Note: the PDK is modified. The flow below ran on IHP SG13G2 with a modified .lib file, in which the cells' delays, pin capacitances and power were randomly rescaled. The results are therefore not those of the original IHP SG13G2. The other PDK files (.lef, .gds, wire RC) are unchanged.

[src/rtl/cv32e40p_if_id_pkg.sv]
// Shared IF-ID buffer types: buffered entry layout and the default buffer depth.
package cv32e40p_if_id_pkg;

    localparam int unsigned IF_ID_DEPTH = 2;
    localparam int unsigned IF_ID_ILEN  = 32;

    typedef struct packed {
        logic [IF_ID_ILEN-1:0] instr;
        logic [IF_ID_ILEN-1:0] pc;
        logic                  compressed;
        logic                  illegal_c;
    } if_id_entry_t;

endpackage

[src/rtl/cv32e40p_if_id_buffer.sv]
// Small FIFO between the fetch stage and ID. The head entry is held in output
// registers, so nothing passes combinationally from in_* to out_*.
module cv32e40p_if_id_buffer
    import cv32e40p_if_id_pkg::*;
#(
    parameter int unsigned DEPTH = IF_ID_DEPTH,
    parameter int unsigned ILEN  = IF_ID_ILEN
) (
    input  logic                         clk,
    input  logic                         rst_n,
    input  logic                         in_valid_i,
    input  logic [ILEN-1:0]              in_instr_i,
    input  logic [ILEN-1:0]              in_pc_i,
    input  logic                         in_compressed_i,
    input  logic                         in_illegal_c_i,
    input  logic                         fetch_failed_i,
    input  logic                         halt_if_i,
    input  logic                         flush_i,
    output logic                         in_ready_o,
    output logic                         out_valid_o,
    output logic [ILEN-1:0]              out_instr_o,
    output logic [ILEN-1:0]              out_pc_o,
    output logic                         out_compressed_o,
    output logic                         out_illegal_c_o,
    output logic                         out_fetch_failed_o,
    input  logic                         id_ready_i,
    output logic [$clog2(DEPTH+1)-1:0]   count_o
);

    localparam int unsigned CNT_W = $clog2(DEPTH + 1);
    localparam int unsigned PTR_W = (DEPTH > 1) ? $clog2(DEPTH) : 1;

    // The entry struct is sized by the package; a mismatched ILEN would truncate.
    if (ILEN != IF_ID_ILEN) begin : g_ilen_check
        $error("cv32e40p_if_id_buffer: ILEN must equal IF_ID_ILEN");
    end

    if_id_entry_t     r_mem [DEPTH];
    if_id_entry_t     r_head;
    logic [PTR_W-1:0] r_rptr;
    logic [PTR_W-1:0] r_wptr;
    logic [CNT_W-1:0] r_count;
    logic             r_fetch_failed;

    if_id_entry_t     w_in_entry;
    if_id_entry_t     w_head_nxt;
    logic [PTR_W-1:0] w_rptr_nxt;
    logic [PTR_W-1:0] w_wptr_nxt;
    logic [CNT_W-1:0] w_count_nxt;
    logic             w_fetch_failed_nxt;
    logic             w_push;
    logic             w_pop;

    function automatic logic [PTR_W-1:0] ptr_inc(input logic [PTR_W-1:0] p);
        return (p == PTR_W'(DEPTH - 1)) ? '0 : p + PTR_W'(1);
    endfunction

    assign in_ready_o = (r_count < CNT_W'(DEPTH)) & ~halt_if_i;

    // Next-state: pointers, occupancy, sticky status and the next head entry.
    always_comb begin
        w_in_entry = '{instr:      IF_ID_ILEN'(in_instr_i),
                       pc:         IF_ID_ILEN'(in_pc_i),
                       compressed: in_compressed_i,
                       illegal_c:  in_illegal_c_i};
        w_push             = in_valid_i & in_ready_o & ~flush_i;
        w_pop              = (r_count != '0) & id_ready_i & ~flush_i;
        w_rptr_nxt         = r_rptr;
        w_wptr_nxt         = r_wptr;
        w_count_nxt        = r_count;
        w_fetch_failed_nxt = r_fetch_failed;
        w_head_nxt         = r_head;

        if (flush_i) begin
            w_rptr_nxt         = '0;
            w_wptr_nxt         = '0;
            w_count_nxt        = '0;
            w_fetch_failed_nxt = fetch_failed_i;
        end else begin
            if (w_push) begin
                w_wptr_nxt         = ptr_inc(r_wptr);
                w_fetch_failed_nxt = 1'b0;
            end
            if (w_pop) begin
                w_rptr_nxt = ptr_inc(r_rptr);
            end
            if (w_push && !w_pop) begin
                w_count_nxt = r_count + CNT_W'(1);
            end else if (!w_push && w_pop) begin
                w_count_nxt = r_count - CNT_W'(1);
            end
            // A new head appears after a pop or when an empty buffer is filled;
            // it may be the entry being written on this very edge.
            if ((w_count_nxt != '0) && (w_pop || (r_count == '0))) begin
                w_head_nxt = (w_push && (r_wptr == w_rptr_nxt)) ? w_in_entry
                                                                : r_mem[w_rptr_nxt];
            end
        end
    end

    always_ff @(posedge clk or negedge rst_n) begin
        if (!rst_n) begin
            for (int i = 0; i < DEPTH; i++) begin
                r_mem[i] <= '0;
            end
            r_head         <= '0;
            r_rptr         <= '0;
            r_wptr         <= '0;
            r_count        <= '0;
            r_fetch_failed <= 1'b0;
        end else begin
            if (w_push) begin
                r_mem[r_wptr] <= w_in_entry;
            end
            r_head         <= w_head_nxt;
            r_rptr         <= w_rptr_nxt;
            r_wptr         <= w_wptr_nxt;
            r_count        <= w_count_nxt;
            r_fetch_failed <= w_fetch_failed_nxt;
        end
    end

    assign out_valid_o        = (r_count != '0);
    assign out_instr_o        = ILEN'(r_head.instr);
    assign out_pc_o           = ILEN'(r_head.pc);
    assign out_compressed_o   = r_head.compressed;
    assign out_illegal_c_o    = r_head.illegal_c;
    assign out_fetch_failed_o = r_fetch_failed;
    assign count_o            = r_count;

endmodule

[config.mk]
export PLATFORM = ihp-sg13g2
export DESIGN_NAME = cv32e40p_if_id_buffer
export DESIGN_NICKNAME = d
export VERILOG_FILES = /design/src/rtl/cv32e40p_if_id_pkg.sv /design/src/rtl/cv32e40p_if_id_buffer.sv
export SDC_FILE = /design/constraint.sdc
export NUM_CORES = 1
export LEC_CHECK = 0
export BUFFER_PORTS_ARGS = -buffer_cell sg13g2_buf_2
export CAP_MARGIN = 20
export CORE_ASPECT_RATIO = 1.5
export CORE_MARGIN = 20
export CORE_UTILIZATION = 59
export CTS_CLUSTER_SIZE = 7
export DETAILED_ROUTE_END_ITERATION = 12
export LIB_FILES = /design/modified/sg13g2_stdcell_typ_1p20V_25C.lib
export PLACE_DENSITY = 0.83
export SYNTH_ARGS = -nofsm -noshare
export SYNTH_HDL_FRONTEND = slang
export SYNTH_SLANG_ARGS = --single-unit
[constraint.sdc]
create_clock -name clk -period 1.85 [get_ports clk]
set_input_delay 0.185 -clock clk [delete_from_list [all_inputs] [get_ports clk]]
set_output_delay 0.185 -clock clk [all_outputs]
set_load 0.01 [all_outputs]
[ihp-sg13g2_excerpts/config.mk]
# From ihp-sg13g2/config.mk (excerpt)
# A value set with ?= is a default, which the design's own settings replace.
export DONT_USE_CELLS += \
sg13g2_lgcp_1 \
sg13g2_sighold \
sg13g2_slgcp_1 \
sg13g2_dfrbp_2
export IO_PLACER_V ?= Metal2
export IO_PLACER_H ?= Metal3
export CORE_MARGIN ?= 17.5
export PLACE_DENSITY ?= 0.65
export MIN_ROUTING_LAYER    ?= Metal2
export MAX_ROUTING_LAYER    ?= Metal5
[ihp-sg13g2_excerpts/tech.lef]
# From ihp-sg13g2/lef/sg13g2_tech.lef (excerpt)
LAYER Metal2
  TYPE ROUTING ;
  DIRECTION VERTICAL ;
  PITCH 0.48 ;
  WIDTH 0.20 ;
END Metal2
LAYER Metal3
  TYPE ROUTING ;
  DIRECTION HORIZONTAL ;
  PITCH 0.42 ;
  WIDTH 0.20 ;
END Metal3
LAYER Metal4
  TYPE ROUTING ;
  DIRECTION VERTICAL ;
  PITCH 0.48 ;
  WIDTH 0.20 ;
END Metal4
LAYER Metal5
  TYPE ROUTING ;
  DIRECTION HORIZONTAL ;
  PITCH 0.42 ;
  WIDTH 0.20 ;
END Metal5
# From ihp-sg13g2/lef/sg13g2_stdcell.lef (excerpt)
SITE CoreSite
  CLASS CORE ;
  SIZE 0.48 BY 3.78 ;
END CoreSite
[ihp-sg13g2_excerpts/setRC.tcl]
# From ihp-sg13g2/setRC.tcl (excerpt)
# kohm/um and pF/um, for estimates until the routed wires are extracted.
set_layer_rc -layer Metal2 -resistance 2.53519E-03 -capacitance 1.69121E-04
set_layer_rc -layer Metal3 -resistance 1.54329E-03 -capacitance 1.82832E-04
set_layer_rc -layer Metal4 -resistance 6.31424E-04 -capacitance 1.66454E-04
set_layer_rc -layer Metal5 -resistance 6.84051E-04 -capacitance 8.57431E-05
set_wire_rc -signal -resistance 2.07259E-03 -capacitance 1.73072E-04
set_wire_rc -clock -resistance 2.48603E-03 -capacitance 1.44812E-04
[ihp-sg13g2_excerpts/modified/cells.lib]
/* modified .lib (not the original values) */
/* An excerpt, not the whole library; the values are the modified ones that the flow read. Cells:
   for some kinds of gate, the type with the most total area after synthesis. It also covers part of
   the worst setup path after layout. Delay tables are given for some arcs of that path, cut to the
   rows and columns near its slews and loads. Of an arc's conditions, only those that set its delay
   on the path are kept. The other tables are samples, cut to their first index points. Everything
   else is left out. */
/* /design/modified/sg13g2_stdcell_typ_1p20V_25C.lib (modified) */
library (sg13g2_stdcell_typ_1p20V_25C) {
  delay_model : table_lookup;
  capacitive_load_unit (1,pf);
  leakage_power_unit : "1pW";
  time_unit : "1ns";
  voltage_unit : "1V";
  nom_voltage : 1.2;
  power_lut_template (POWER_7x7ds1) {
    variable_1 : input_transition_time;
    variable_2 : total_output_net_capacitance;
  }
  lu_table_template (TIMING_DELAY_7x7ds1) {
    variable_1 : input_net_transition;
    variable_2 : total_output_net_capacitance;
  }
  power_lut_template (passive_POWER_7x1ds1) {
    variable_1 : input_transition_time;
  }
  cell (sg13g2_a221oi_1) {
    area : 14.5152;
    cell_leakage_power : 246.255;
    pin (Y) {
      direction : "output";
      function : "!((A1*A2)+(B1*B2)+C1)";
      max_capacitance : 0.3;
      internal_power () {
        related_pin : "C1";
        rise_power (POWER_7x7ds1) {
          index_1 ("0.0186, 0.0966, 0.174");
          index_2 ("0.001, 0.0234, 0.039");
          values ( \
            "0.00451494, 0.00489349, 0.00489476", \
            "0.00434136, 0.00460397, 0.00464587", \
            "0.00450442, 0.00460996, 0.00457378" \
          );
        }
      }
    }
    pin (A1) {
      direction : "input";
      capacitance : 0.00338187;
      rise_capacitance : 0.00335302;
      fall_capacitance : 0.00341071;
    }
    pin (A2) {
      direction : "input";
      capacitance : 0.00342282;
      rise_capacitance : 0.00347787;
      fall_capacitance : 0.00336778;
    }
    pin (B1) {
      direction : "input";
      capacitance : 0.00333396;
      rise_capacitance : 0.00332448;
      fall_capacitance : 0.00334345;
    }
    pin (B2) {
      direction : "input";
      capacitance : 0.00344347;
      rise_capacitance : 0.00351718;
      fall_capacitance : 0.00336977;
    }
    pin (C1) {
      direction : "input";
      capacitance : 0.00325573;
      rise_capacitance : 0.00334404;
      fall_capacitance : 0.00316741;
    }
  }
  cell (sg13g2_a22oi_1) {
    area : 10.8486;
    pin (Y) {
      direction : "output";
      function : "!((A1*A2)+(B1*B2))";
      max_capacitance : 0.3;
      timing () {
        related_pin : "A1";
        timing_sense : negative_unate;
        timing_type : combinational;
        when : "(A2 * B1)";
        cell_fall (TIMING_DELAY_7x7ds1) {
          index_1 ("0.174, 0.3294, 0.6408");
          index_2 ("0.001, 0.0234, 0.039");
          values ( \
            "0.0974314, 0.22131, 0.289838", \
            "0.126416, 0.281605, 0.361187", \
            "0.16691, 0.372049, 0.471838" \
          );
        }
      }
    }
    pin (A1) {
      direction : "input";
      capacitance : 0.00353812;
      rise_capacitance : 0.00351185;
      fall_capacitance : 0.00356438;
    }
    pin (A2) {
      direction : "input";
      capacitance : 0.00352909;
      rise_capacitance : 0.00358765;
      fall_capacitance : 0.00347054;
    }
    pin (B1) {
      direction : "input";
      capacitance : 0.00346317;
      rise_capacitance : 0.00361956;
      fall_capacitance : 0.0033068;
    }
    pin (B2) {
      direction : "input";
      capacitance : 0.00343754;
      rise_capacitance : 0.00350982;
      fall_capacitance : 0.00336528;
    }
  }
  cell (sg13g2_buf_1) {
    area : 7.2576;
    cell_leakage_power : 176.507;
    pin (X) {
      direction : "output";
      function : "A";
      max_capacitance : 0.3;
      timing () {
        related_pin : "A";
        timing_sense : positive_unate;
        timing_type : combinational;
        cell_rise (TIMING_DELAY_7x7ds1) {
          index_1 ("0.0186, 0.0966, 0.174, 0.3294");
          index_2 ("0.001, 0.0234, 0.039, 0.0648, 0.108");
          values ( \
            "0.0467188, 0.108396, 0.149358, 0.21697, 0.329911", \
            "0.0779958, 0.140274, 0.181302, 0.248809, 0.361923", \
            "0.0975607, 0.160532, 0.201482, 0.269102, 0.382065", \
            "0.124934, 0.190542, 0.231415, 0.298729, 0.411559" \
          );
        }
      }
    }
    pin (A) {
      direction : "input";
      capacitance : 0.00239919;
      rise_capacitance : 0.00243029;
      fall_capacitance : 0.00236809;
    }
  }
  cell (sg13g2_dfrbpq_1) {
    area : 48.9888;
    cell_leakage_power : 592.199;
    pin (Q) {
      direction : "output";
      function : "IQ";
      max_capacitance : 0.3;
      timing () {
        related_pin : "CLK";
        timing_sense : non_unate;
        timing_type : rising_edge;
        cell_rise (TIMING_DELAY_7x7ds1) {
          index_1 ("0.0186, 0.0966, 0.174");
          index_2 ("0.0234, 0.039");
          values ( \
            "0.316825, 0.378767", \
            "0.371374, 0.433482", \
            "0.407907, 0.47" \
          );
        }
      }
    }
    pin (CLK) {
      direction : "input";
      capacitance : 0.0026312;
      rise_capacitance : 0.00282088;
      fall_capacitance : 0.00240989;
      internal_power () {
        rise_power (passive_POWER_7x1ds1) {
          index_1 ("0.0186, 0.0966, 0.174");
          values ( \
            "0.0146922, 0.0141785, 0.0142136" \
          );
        }
      }
    }
    pin (D) {
      direction : "input";
      capacitance : 0.00134864;
      rise_capacitance : 0.00133905;
      fall_capacitance : 0.00135823;
    }
    pin (RESET_B) {
      direction : "input";
      capacitance : 0.00483233;
      rise_capacitance : 0.00484176;
      fall_capacitance : 0.00482446;
    }
    ff (IQ,IQN) {
      clear : "RESET_B'";
      clocked_on : "CLK";
      next_state : "D";
    }
  }
  cell (sg13g2_inv_1) {
    area : 5.4432;
    cell_leakage_power : 134.827;
    pin (Y) {
      direction : "output";
      function : "!(A)";
      max_capacitance : 0.3;
    }
    pin (A) {
      direction : "input";
      capacitance : 0.00283878;
      rise_capacitance : 0.00289001;
      fall_capacitance : 0.00278755;
    }
  }
  cell (sg13g2_inv_2) {
    area : 7.2576;
    pin (Y) {
      direction : "output";
      function : "!(A)";
      max_capacitance : 0.6;
      timing () {
        related_pin : "A";
        timing_sense : negative_unate;
        timing_type : combinational;
        cell_rise (TIMING_DELAY_7x7ds1) {
          index_1 ("0.0186, 0.0966");
          index_2 ("0.001, 0.0468, 0.078");
          values ( \
            "0.0178818, 0.0843021, 0.127549", \
            "0.0336635, 0.126716, 0.171697" \
          );
        }
      }
    }
    pin (A) {
      direction : "input";
      capacitance : 0.00561813;
      rise_capacitance : 0.00571864;
      fall_capacitance : 0.00551762;
    }
  }
  cell (sg13g2_mux2_1) {
    area : 18.144;
    cell_leakage_power : 266.046;
    pin (X) {
      direction : "output";
      function : "(!S*A0)+(S*A1)";
      max_capacitance : 0.3;
      timing () {
        related_pin : "A0";
        timing_sense : positive_unate;
        timing_type : combinational;
        cell_rise (TIMING_DELAY_7x7ds1) {
          index_1 ("0.0186, 0.0966");
          index_2 ("0.001, 0.0234, 0.039");
          values ( \
            "0.0972031, 0.184091, 0.238706", \
            "0.140898, 0.228195, 0.282929" \
          );
        }
      }
    }
    pin (A0) {
      direction : "input";
      capacitance : 0.00322544;
      rise_capacitance : 0.00327469;
      fall_capacitance : 0.00317617;
    }
    pin (A1) {
      direction : "input";
      capacitance : 0.00334615;
      rise_capacitance : 0.0033952;
      fall_capacitance : 0.00329709;
    }
    pin (S) {
      direction : "input";
      capacitance : 0.00585836;
      rise_capacitance : 0.00591204;
      fall_capacitance : 0.00580467;
    }
  }
  cell (sg13g2_nand2_1) {
    area : 7.2576;
    cell_leakage_power : 94.2449;
    pin (Y) {
      direction : "output";
      function : "!(A*B)";
      max_capacitance : 0.3;
      timing () {
        related_pin : "A";
        timing_sense : negative_unate;
        timing_type : combinational;
        cell_rise (TIMING_DELAY_7x7ds1) {
          index_1 ("0.0186, 0.0966");
          index_2 ("0.001, 0.0234, 0.039");
          values ( \
            "0.0240811, 0.0920719, 0.137902", \
            "0.0463279, 0.137284, 0.184748" \
          );
        }
      }
      internal_power () {
        related_pin : "B";
        rise_power (POWER_7x7ds1) {
          index_1 ("0.0186, 0.0966, 0.174");
          index_2 ("0.001, 0.0234");
          values ( \
            "0.0020716, 0.00222829", \
            "0.00190959, 0.00208372", \
            "0.00203314, 0.00201823" \
          );
        }
      }
    }
    pin (A) {
      direction : "input";
      capacitance : 0.0024819;
      rise_capacitance : 0.00251777;
      fall_capacitance : 0.00244603;
    }
    pin (B) {
      direction : "input";
      capacitance : 0.00256118;
      rise_capacitance : 0.00266259;
      fall_capacitance : 0.00245977;
    }
  }
  cell (sg13g2_nor4_1) {
    area : 10.8864;
    cell_leakage_power : 192.54;
    pin (Y) {
      direction : "output";
      function : "!(A+B+C+D)";
      max_capacitance : 0.3;
      timing () {
        related_pin : "C";
        timing_sense : negative_unate;
        timing_type : combinational;
        cell_rise (TIMING_DELAY_7x7ds1) {
          index_1 ("0.0186, 0.0966, 0.174");
          index_2 ("0.001, 0.0234, 0.039");
          values ( \
            "0.0986077, 0.368193, 0.553339", \
            "0.122782, 0.394291, 0.580077", \
            "0.139932, 0.419017, 0.604948" \
          );
        }
      }
    }
    pin (A) {
      direction : "input";
      capacitance : 0.0037633;
      rise_capacitance : 0.00372002;
      fall_capacitance : 0.00380657;
    }
    pin (B) {
      direction : "input";
      capacitance : 0.00378378;
      rise_capacitance : 0.00377228;
      fall_capacitance : 0.00379527;
    }
    pin (C) {
      direction : "input";
      capacitance : 0.00374514;
      rise_capacitance : 0.00376257;
      fall_capacitance : 0.00372768;
    }
    pin (D) {
      direction : "input";
      capacitance : 0.00356906;
      rise_capacitance : 0.00368482;
      fall_capacitance : 0.00345332;
    }
  }
  cell (sg13g2_o21ai_1) {
    area : 9.072;
    cell_leakage_power : 202.624;
    pin (Y) {
      direction : "output";
      function : "!((A1+A2)*B1)";
      max_capacitance : 0.3;
      timing () {
        related_pin : "A1";
        timing_sense : negative_unate;
        timing_type : combinational;
        cell_rise (TIMING_DELAY_7x7ds1) {
          index_1 ("0.0186, 0.0966, 0.174");
          index_2 ("0.001, 0.0234, 0.039");
          values ( \
            "0.098257, 0.328732, 0.486546", \
            "0.140162, 0.376367, 0.534598", \
            "0.167409, 0.417135, 0.575945" \
          );
        }
      }
    }
    pin (A1) {
      direction : "input";
      capacitance : 0.00397843;
      rise_capacitance : 0.00408773;
      fall_capacitance : 0.00386913;
    }
    pin (A2) {
      direction : "input";
      capacitance : 0.00394191;
      rise_capacitance : 0.0041625;
      fall_capacitance : 0.00372132;
    }
    pin (B1) {
      direction : "input";
      capacitance : 0.00378736;
      rise_capacitance : 0.00389355;
      fall_capacitance : 0.00368118;
    }
  }
  cell (sg13g2_xnor2_1) {
    area : 14.5152;
    cell_leakage_power : 210.348;
    pin (Y) {
      direction : "output";
      function : "!(A^B)";
      max_capacitance : 0.3;
      timing () {
        related_pin : "A";
        timing_sense : non_unate;
        timing_type : combinational;
        cell_rise (TIMING_DELAY_7x7ds1) {
          index_1 ("0.0186, 0.0966");
          index_2 ("0.001, 0.0234");
          values ( \
            "0.0750666, 0.257253", \
            "0.113074, 0.301645" \
          );
        }
      }
    }
    pin (A) {
      direction : "input";
      capacitance : 0.00545314;
      rise_capacitance : 0.00548533;
      fall_capacitance : 0.00542094;
    }
    pin (B) {
      direction : "input";
      capacitance : 0.00493566;
      rise_capacitance : 0.00495632;
      fall_capacitance : 0.004915;
    }
  }
}
(results with the modified .lib)
======== Word-level counts from Yosys, hierarchy flattened ========
Cells that the tools add are included.
storage, ports and cells
  register bits after elaboration ......... 203
  output and inout bits ................... 71
  logic and storage cells ................. 67
  input port bits ......................... 73
operators by class
  equality and inequality tests ........... 1
  bitwise operators ....................... 9
  multiplexer cells ....................... 20
  order comparisons ....................... 4
  reductions and logical operators ........ 13
  add/sub/neg operators ................... 4
operators with widths
  kind                                                        number
  2-to-1 mux 66 bit                                           5
  bitwise mux 132 bit                                         1
  demux 66 bit (select 1 bit)                                 1
  2-to-1 mux 1 bit                                            9
  2-to-1 mux 2 bit                                            4
  nonzero test 2 bit                                          3
  bitwise AND 1 bit                                           5
  logical AND 1 bit                                           5
  >= comparator 2 bit, second input constant                  2
  inverter 1 -> 2 bit                                         2
  adder 1 bit, second input constant                          2
  adder 2 x 1 -> 2 bit, second input constant                 1
  zero test 1 bit                                             2
  zero test 2 bit                                             1
  less-than comparator 2 x 1 -> 1 bit, second input constant  1
  less-than comparator 2 bit, second input constant           1
  inverter 1 bit                                              2
  AND reduction 2 bit                                         1
  subtractor 2 x 1 -> 2 bit, second input constant            1
  equality test 1 bit                                         1
  logical OR 1 bit                                            1

======== Logic depth before layout (Yosys ltp) ========
  word-level depth ........................ 12
  mapped depth ............................ 9
  depth with buffers taken out ............ 5

======== Least setup slack after synthesis ========
OpenSTA, ideal clock, no wires.
  path type ............................... flip-flop to flip-flop
  from .................................... reg r_count[1] (netlist: count_o[1])
  to ...................................... reg r_head (netlist bit out_instr_o[0])
  period minus slack after synthesis ...... 1.327 ns
  cell stages (with the launch flop) ...... 9
  path buffers ............................ 4
  setup time .............................. 0.193 ns
  data required time ...................... 1.657 ns
  arrival ................................. 1.134 ns
  path slack .............................. 0.523 ns
  cells stage by stage .................... dfrbpq_1 buf_8 nor2_2 o21ai_1 a221oi_1 buf_4 buf_16 buf_16 a221oi_1
between the ends
  cells in the longest elaborated chain, start to end .. 12
  elaborated cells between the ends (all ways) .. 30
  those cells by class .................... 2 x add/sub; 1 x order compare; 1 x eq/ne; 9 x mux; 6 x bitwise; 11 x reduce/logical
ends and longest elaborated chain
  item                             line                          text
  start: declaration               cv32e40p_if_id_buffer.sv:42   logic [CNT_W-1:0] r_count;
  start signal: assignment         cv32e40p_if_id_buffer.sv:118  r_count <= w_count_nxt;
  less-than comparator 2 bit       cv32e40p_if_id_buffer.sv:58   assign in_ready_o = (r_count < CNT_W'(DEPTH)) & ~halt_if_i;
  bitwise AND 1 bit                cv32e40p_if_id_buffer.sv:58
  bitwise AND 1 bit (2 in series)  cv32e40p_if_id_buffer.sv:66   w_push = in_valid_i & in_ready_o & ~flush_i;
  zero test 1 bit                  cv32e40p_if_id_buffer.sv:89   end else if (!w_push && w_pop) begin
  logical AND 1 bit                cv32e40p_if_id_buffer.sv:89
  2-to-1 mux 2 bit                 cv32e40p_if_id_buffer.sv:89
  2-to-1 mux 2 bit                 cv32e40p_if_id_buffer.sv:87   if (w_push && !w_pop) begin
  2-to-1 mux 2 bit                 cv32e40p_if_id_buffer.sv:74   if (flush_i) begin
  nonzero test 2 bit               cv32e40p_if_id_buffer.sv:94   if ((w_count_nxt != '0) && (w_pop || (r_count == '0))) begin
  logical AND 1 bit                cv32e40p_if_id_buffer.sv:94
  AND reduction 2 bit (no line)    --
  end signal: assignment           cv32e40p_if_id_buffer.sv:115  r_head <= w_head_nxt;
  end: declaration                 cv32e40p_if_id_buffer.sv:39   if_id_entry_t r_head;
Parallel ways exist; a longest one is shown, timed or not. The select of a mux whose other input is x is not followed.
A chain may end at the register's enable or synchronous reset.

======== Final worst setup path ========
  from .................................... reg r_count[0] (netlist: count_o[0])
  to ...................................... reg r_head (netlist bit out_instr_o[0])
Same word-level chain as after synthesis.

======== Cells and area after synthesis, for the excerpt's cell types ========
instances and area
  library cell      number  total area (um^2)
  dfrbpq_1          203     9,944.7
  a221oi_1          134     1,945.0
  nand2_1           200     1,451.5
  mux2_1            66      1,197.5
  a22oi_1           67      726.9
  nor4_1            66      718.5
  o21ai_1           70      635.0
  buf_1             73      529.8
  inv_1             67      364.7
  xnor2_1           4       58.1
  inv_2             3       21.8
  other types (14)  279     2,924.8
  all cells         1,232   20,518.3

======== Slew, load and delay along the final worst setup path ========
With extracted wires. A load is pins plus wire; the timer also models wire resistance, so a delay can differ from the table's value at that load.
start of the path
  path type ............................... flip-flop to flip-flop
  launch clock arrival .................... 0.2702 ns
arc by arc
  library cell  timing arc  edge in and out  wire delay to the input (ns)  input transition (ns)  fanout  load capacitance (pF)  cell delay (ns)
  dfrbpq_1      CLK -> Q    rise -> rise     0.0000                        0.0227                 5       0.0307                 0.3482
  nor2_2        B -> Y      rise -> fall     0.0007                        0.1858                 4       0.0220                 0.1125
  inv_2         A -> Y      fall -> rise     0.0001                        0.0816                 5       0.0233                 0.0733
  buf_1         A -> X      rise -> rise     0.0002                        0.0637                 8       0.0461                 0.1860
  buf_1         A -> X      rise -> rise     0.0008                        0.1811                 5       0.0218                 0.1571
  buf_1         A -> X      rise -> rise     0.0002                        0.0915                 8       0.0489                 0.2046
  a22oi_1       A1 -> Y     rise -> fall     0.0008                        0.1916                 1       0.0058                 0.1279
  nor4_1        C -> Y      fall -> rise     0.0001                        0.0874                 1       0.0078                 0.2018
  a221oi_1      B1 -> Y     rise -> fall     0.0001                        0.1912                 1       0.0037                 0.1166
end of the path
  arrival ................................. 1.8012 ns
  data required time ...................... 1.9173 ns
  path slack .............................. 0.1161 ns

(results with the modified .lib)
==> impl_metrics.env <==
export IMPL_status="finished clean"
export IMPL_avgRoutedWirePerCell_um=30.00
export IMPL_antenna_found_initial=0
export IMPL_required_ns=1.92
export IMPL_setup_worst_path_end_class="flop"
export IMPL_diodes=0
export IMPL_powerDensity_mw_per_mm2=692.8
export IMPL_relSlewSlack_pct=87.66
export IMPL_synthFlopType="dfrbpq_1"
export IMPL_ant_nets=0
export IMPL_holdPathEnd="out_instr_o[4]"
export IMPL_route_detailed_drc=0
export IMPL_grt_pass1_wl_mm=71.34
export IMPL_setup_slack_ns=0.1161
export IMPL_hold_depth=3
export IMPL_pre_cts_ws_ns=0.08284
export IMPL_hpwl_mm=35.30
export IMPL_tap_cells=0
export IMPL_setup_viol=0
export IMPL_clockBufferDepth=3
export IMPL_rsz0062_at_grt="false"
export IMPL_rows=59
export IMPL_crit_path_top_delay_cell="dfrbpq_1"
export IMPL_cpPeakStageDelay_ns=0.35
export IMPL_grtUsageTotal_pct=11.67
export IMPL_area_delta_synth_final_pct=15.75
export IMPL_insertion_delay_ns=0.27
export IMPL_cts_sinks=203
export IMPL_worstHoldStart="in_instr_i[4]"
export IMPL_r2r_start="count_o[0]"
export IMPL_wl_mm=45.66
export IMPL_cts_buffers=38
export IMPL_pwr_share_seq_pct=63.1
export IMPL_drv_fanout=0
export IMPL_fmax_mhz=576.7
export IMPL_dr_pass1_iters=5
export IMPL_nets=1594
export IMPL_reg2reg_depth=8
export IMPL_worstSetupStartpointType="flop"
export IMPL_p_int_uw=13470
export IMPL_path_cells="nor2_2, inv_2, buf_1, buf_1, buf_1, a22oi_1, nor4_1, a221oi_1"
export IMPL_crit_type="reg -> reg"
export IMPL_syn_inst=1232
export IMPL_die_h_um=268.4
export IMPL_r2r_end="out_instr_o[0]"
export IMPL_num_vias=10730
export IMPL_ir_drop_mv=18.08
export IMPL_drtIter0Drc=941
export IMPL_crit_arrival_ns=1.80
export IMPL_root_buffer="buf_8"
export IMPL_p_total_uw=16460
export IMPL_design_die_area_mm2=0.05161
export IMPL_yosys_warnings=1
export IMPL_period_share_pct=93.72
export IMPL_slew_viol_final=0
export IMPL_grt_start_max_net_pins=9
export IMPL_path_common_cell="buf_1"
export IMPL_synth_avg_cell_area_um2=16.66
export IMPL_ys_seq_area_share_pct=48.47
export IMPL_start_util_pct=60.66
export IMPL_hold_class="in -> reg"
export IMPL_reg2reg_slack_ns=0.12
export IMPL_final_common_cell="buf_1"
export IMPL_ys_ff_latch=203
export IMPL_die_w_um=192.3
export IMPL_crit_fanout=8
export IMPL_tightest_slew_ns=0.3095
export IMPL_share_comb_of_total_power_pct=12.3
export IMPL_cellLeakagePower_uw=1.526
export IMPL_fin_tns_setup_ns=0
export IMPL_clk_pin_slew_ns=0.02
export IMPL_swShare_pct=18.11
export IMPL_htreeDepth=3
export IMPL_final_hold_viol_count=0
export IMPL_top_level_ports=144
export IMPL_power_frac_clock_pct=24.6
export IMPL_grt_pass1_vias=10390
export IMPL_grt_overflow_total=0
export IMPL_layout_min_cycle_time_ns=1.734
export IMPL_tritoncts="built"
export IMPL_final_cell_mix="208 x buf_1, 200 x nand2_1, 200 x dfrbpq_1, 168 x buf_2, 134 x a221oi_1"
export IMPL_finalClockSkew_ns=0.007549
export IMPL_synth_area_mm2=0.02052
export IMPL_ys_types=25
export IMPL_vias_per_cell=7.051
export IMPL_syn_nets=1305
export IMPL_p_sw_uw=2981
export IMPL_place_congestion=0.5304
export IMPL_core_mm2=0.03383
export IMPL_drive_gt1_share_pct=14.85
export IMPL_maxCapViolCount=0
export IMPL_portBuffers=143
through the flow:
stage | util, % | area (um2) | std cells | hold WS [ns]
floorplan | - | 20520 | 1232 | 0.3237
global placement | 65.17 | 22050 | 1477 | 0.3997
detailed placement | 65.17 | 22050 | 1477 | 0.3966
CTS | 70.09 | 23710 | 1518 | 0.1179
global route | 70.22 | 23750 | 1522 | 0.1202
finish | 70.22 | 23750 | 1522 | 0.1418
area by class of cell:
class	count	area, um2
clock buffers	41	1664
fillers	1546	10080
repair buffers	382	3139
multi-input cells	826	8613
inverters	70	386.5
flip-flops and latches	203	9950
worst max-delay path: cells and delay by family, from the launching register on:
kind            cells  cell delay [ns]
buf+inv             4             0.62
simple gates        2             0.31
compound gates      2             0.25
flops               1             0.35
logic make-up after synthesis:
group	synth area share, %
and+or+nand+nor	19.56
xor gates and xnor gates	0.2830
buffers and inverters	9.568
DFF	48.47
muxes	5.836
AOI/OAI and AO/OA	16.28
worst max path at each step:
| stage | depth (start not counted) | from | slack, ns | endpoint |
|---|---|---|---|---|
| after CTS | 7 | r_rptr | 0.07 | out_pc_o[25] |
| after global placement | 8 | count_o[1] | 0.20 | out_pc_o[18] |
| after floorplan | 8 | count_o[1] | 0.52 | out_instr_o[0] |
| after detailed placement | 8 | id_ready_i | 0.08 | out_instr_o[1] |
| after global routing | 8 | count_o[0] | 0.01 | out_instr_o[0] |
| final | 8 | count_o[0] | 0.12 | out_instr_o[0] |
power by group through the flow:
stage          Sequential, uW  Combinational (uW)  Clock (uW)
6_report                10400                2030        4040
3_5_place_dp            10400                2010           0
5_1_grt                 10500                2260        4210
2_1_floorplan           10300                1210           0
4_1_cts                 10400                2030        4050
3_3_place_gp            10400                1940           0
routing by layer:
metal	global-route usage, %	vias to the layer above	routed length, um
Metal2	31.00	4937	23460
Metal5	0	-	72
Metal1	-	5146	-
Metal3	16.69	636	18600
Metal4	0.4767	13	3524
repair_timing:
action                     4_1_cts  5_1_grt
gates resized for setup          0        8
setup endpoints to repair        0       23
hold endpoints to repair         0        0
setup buffers                    0        4
hold buffers                     0        0
sequential cells by signal, summed over array words and instances, names as in the netlist, 2 cells and up:
signal / count
out_pc_o: 32
out_instr_o: 32
r_mem: 132
count_o: 2
cell usage after synthesis, types with 18 or more instances:
library cell	count	share of area [%]
dfrbpq_1	203	48
nand2_1	200	7.1
a221oi_1	134	9.5
nand2b_1	133	5.9
nor2_1	74	2.6
buf_1	73	2.6
o21ai_1	70	3.1
a22oi_1	67	3.5
inv_1	67	1.8
mux2_1	66	5.8
nor4_1	66	3.5
buf_2	26	1.1
buf_8	18	2.1
(Power assumes the default switching activity.)
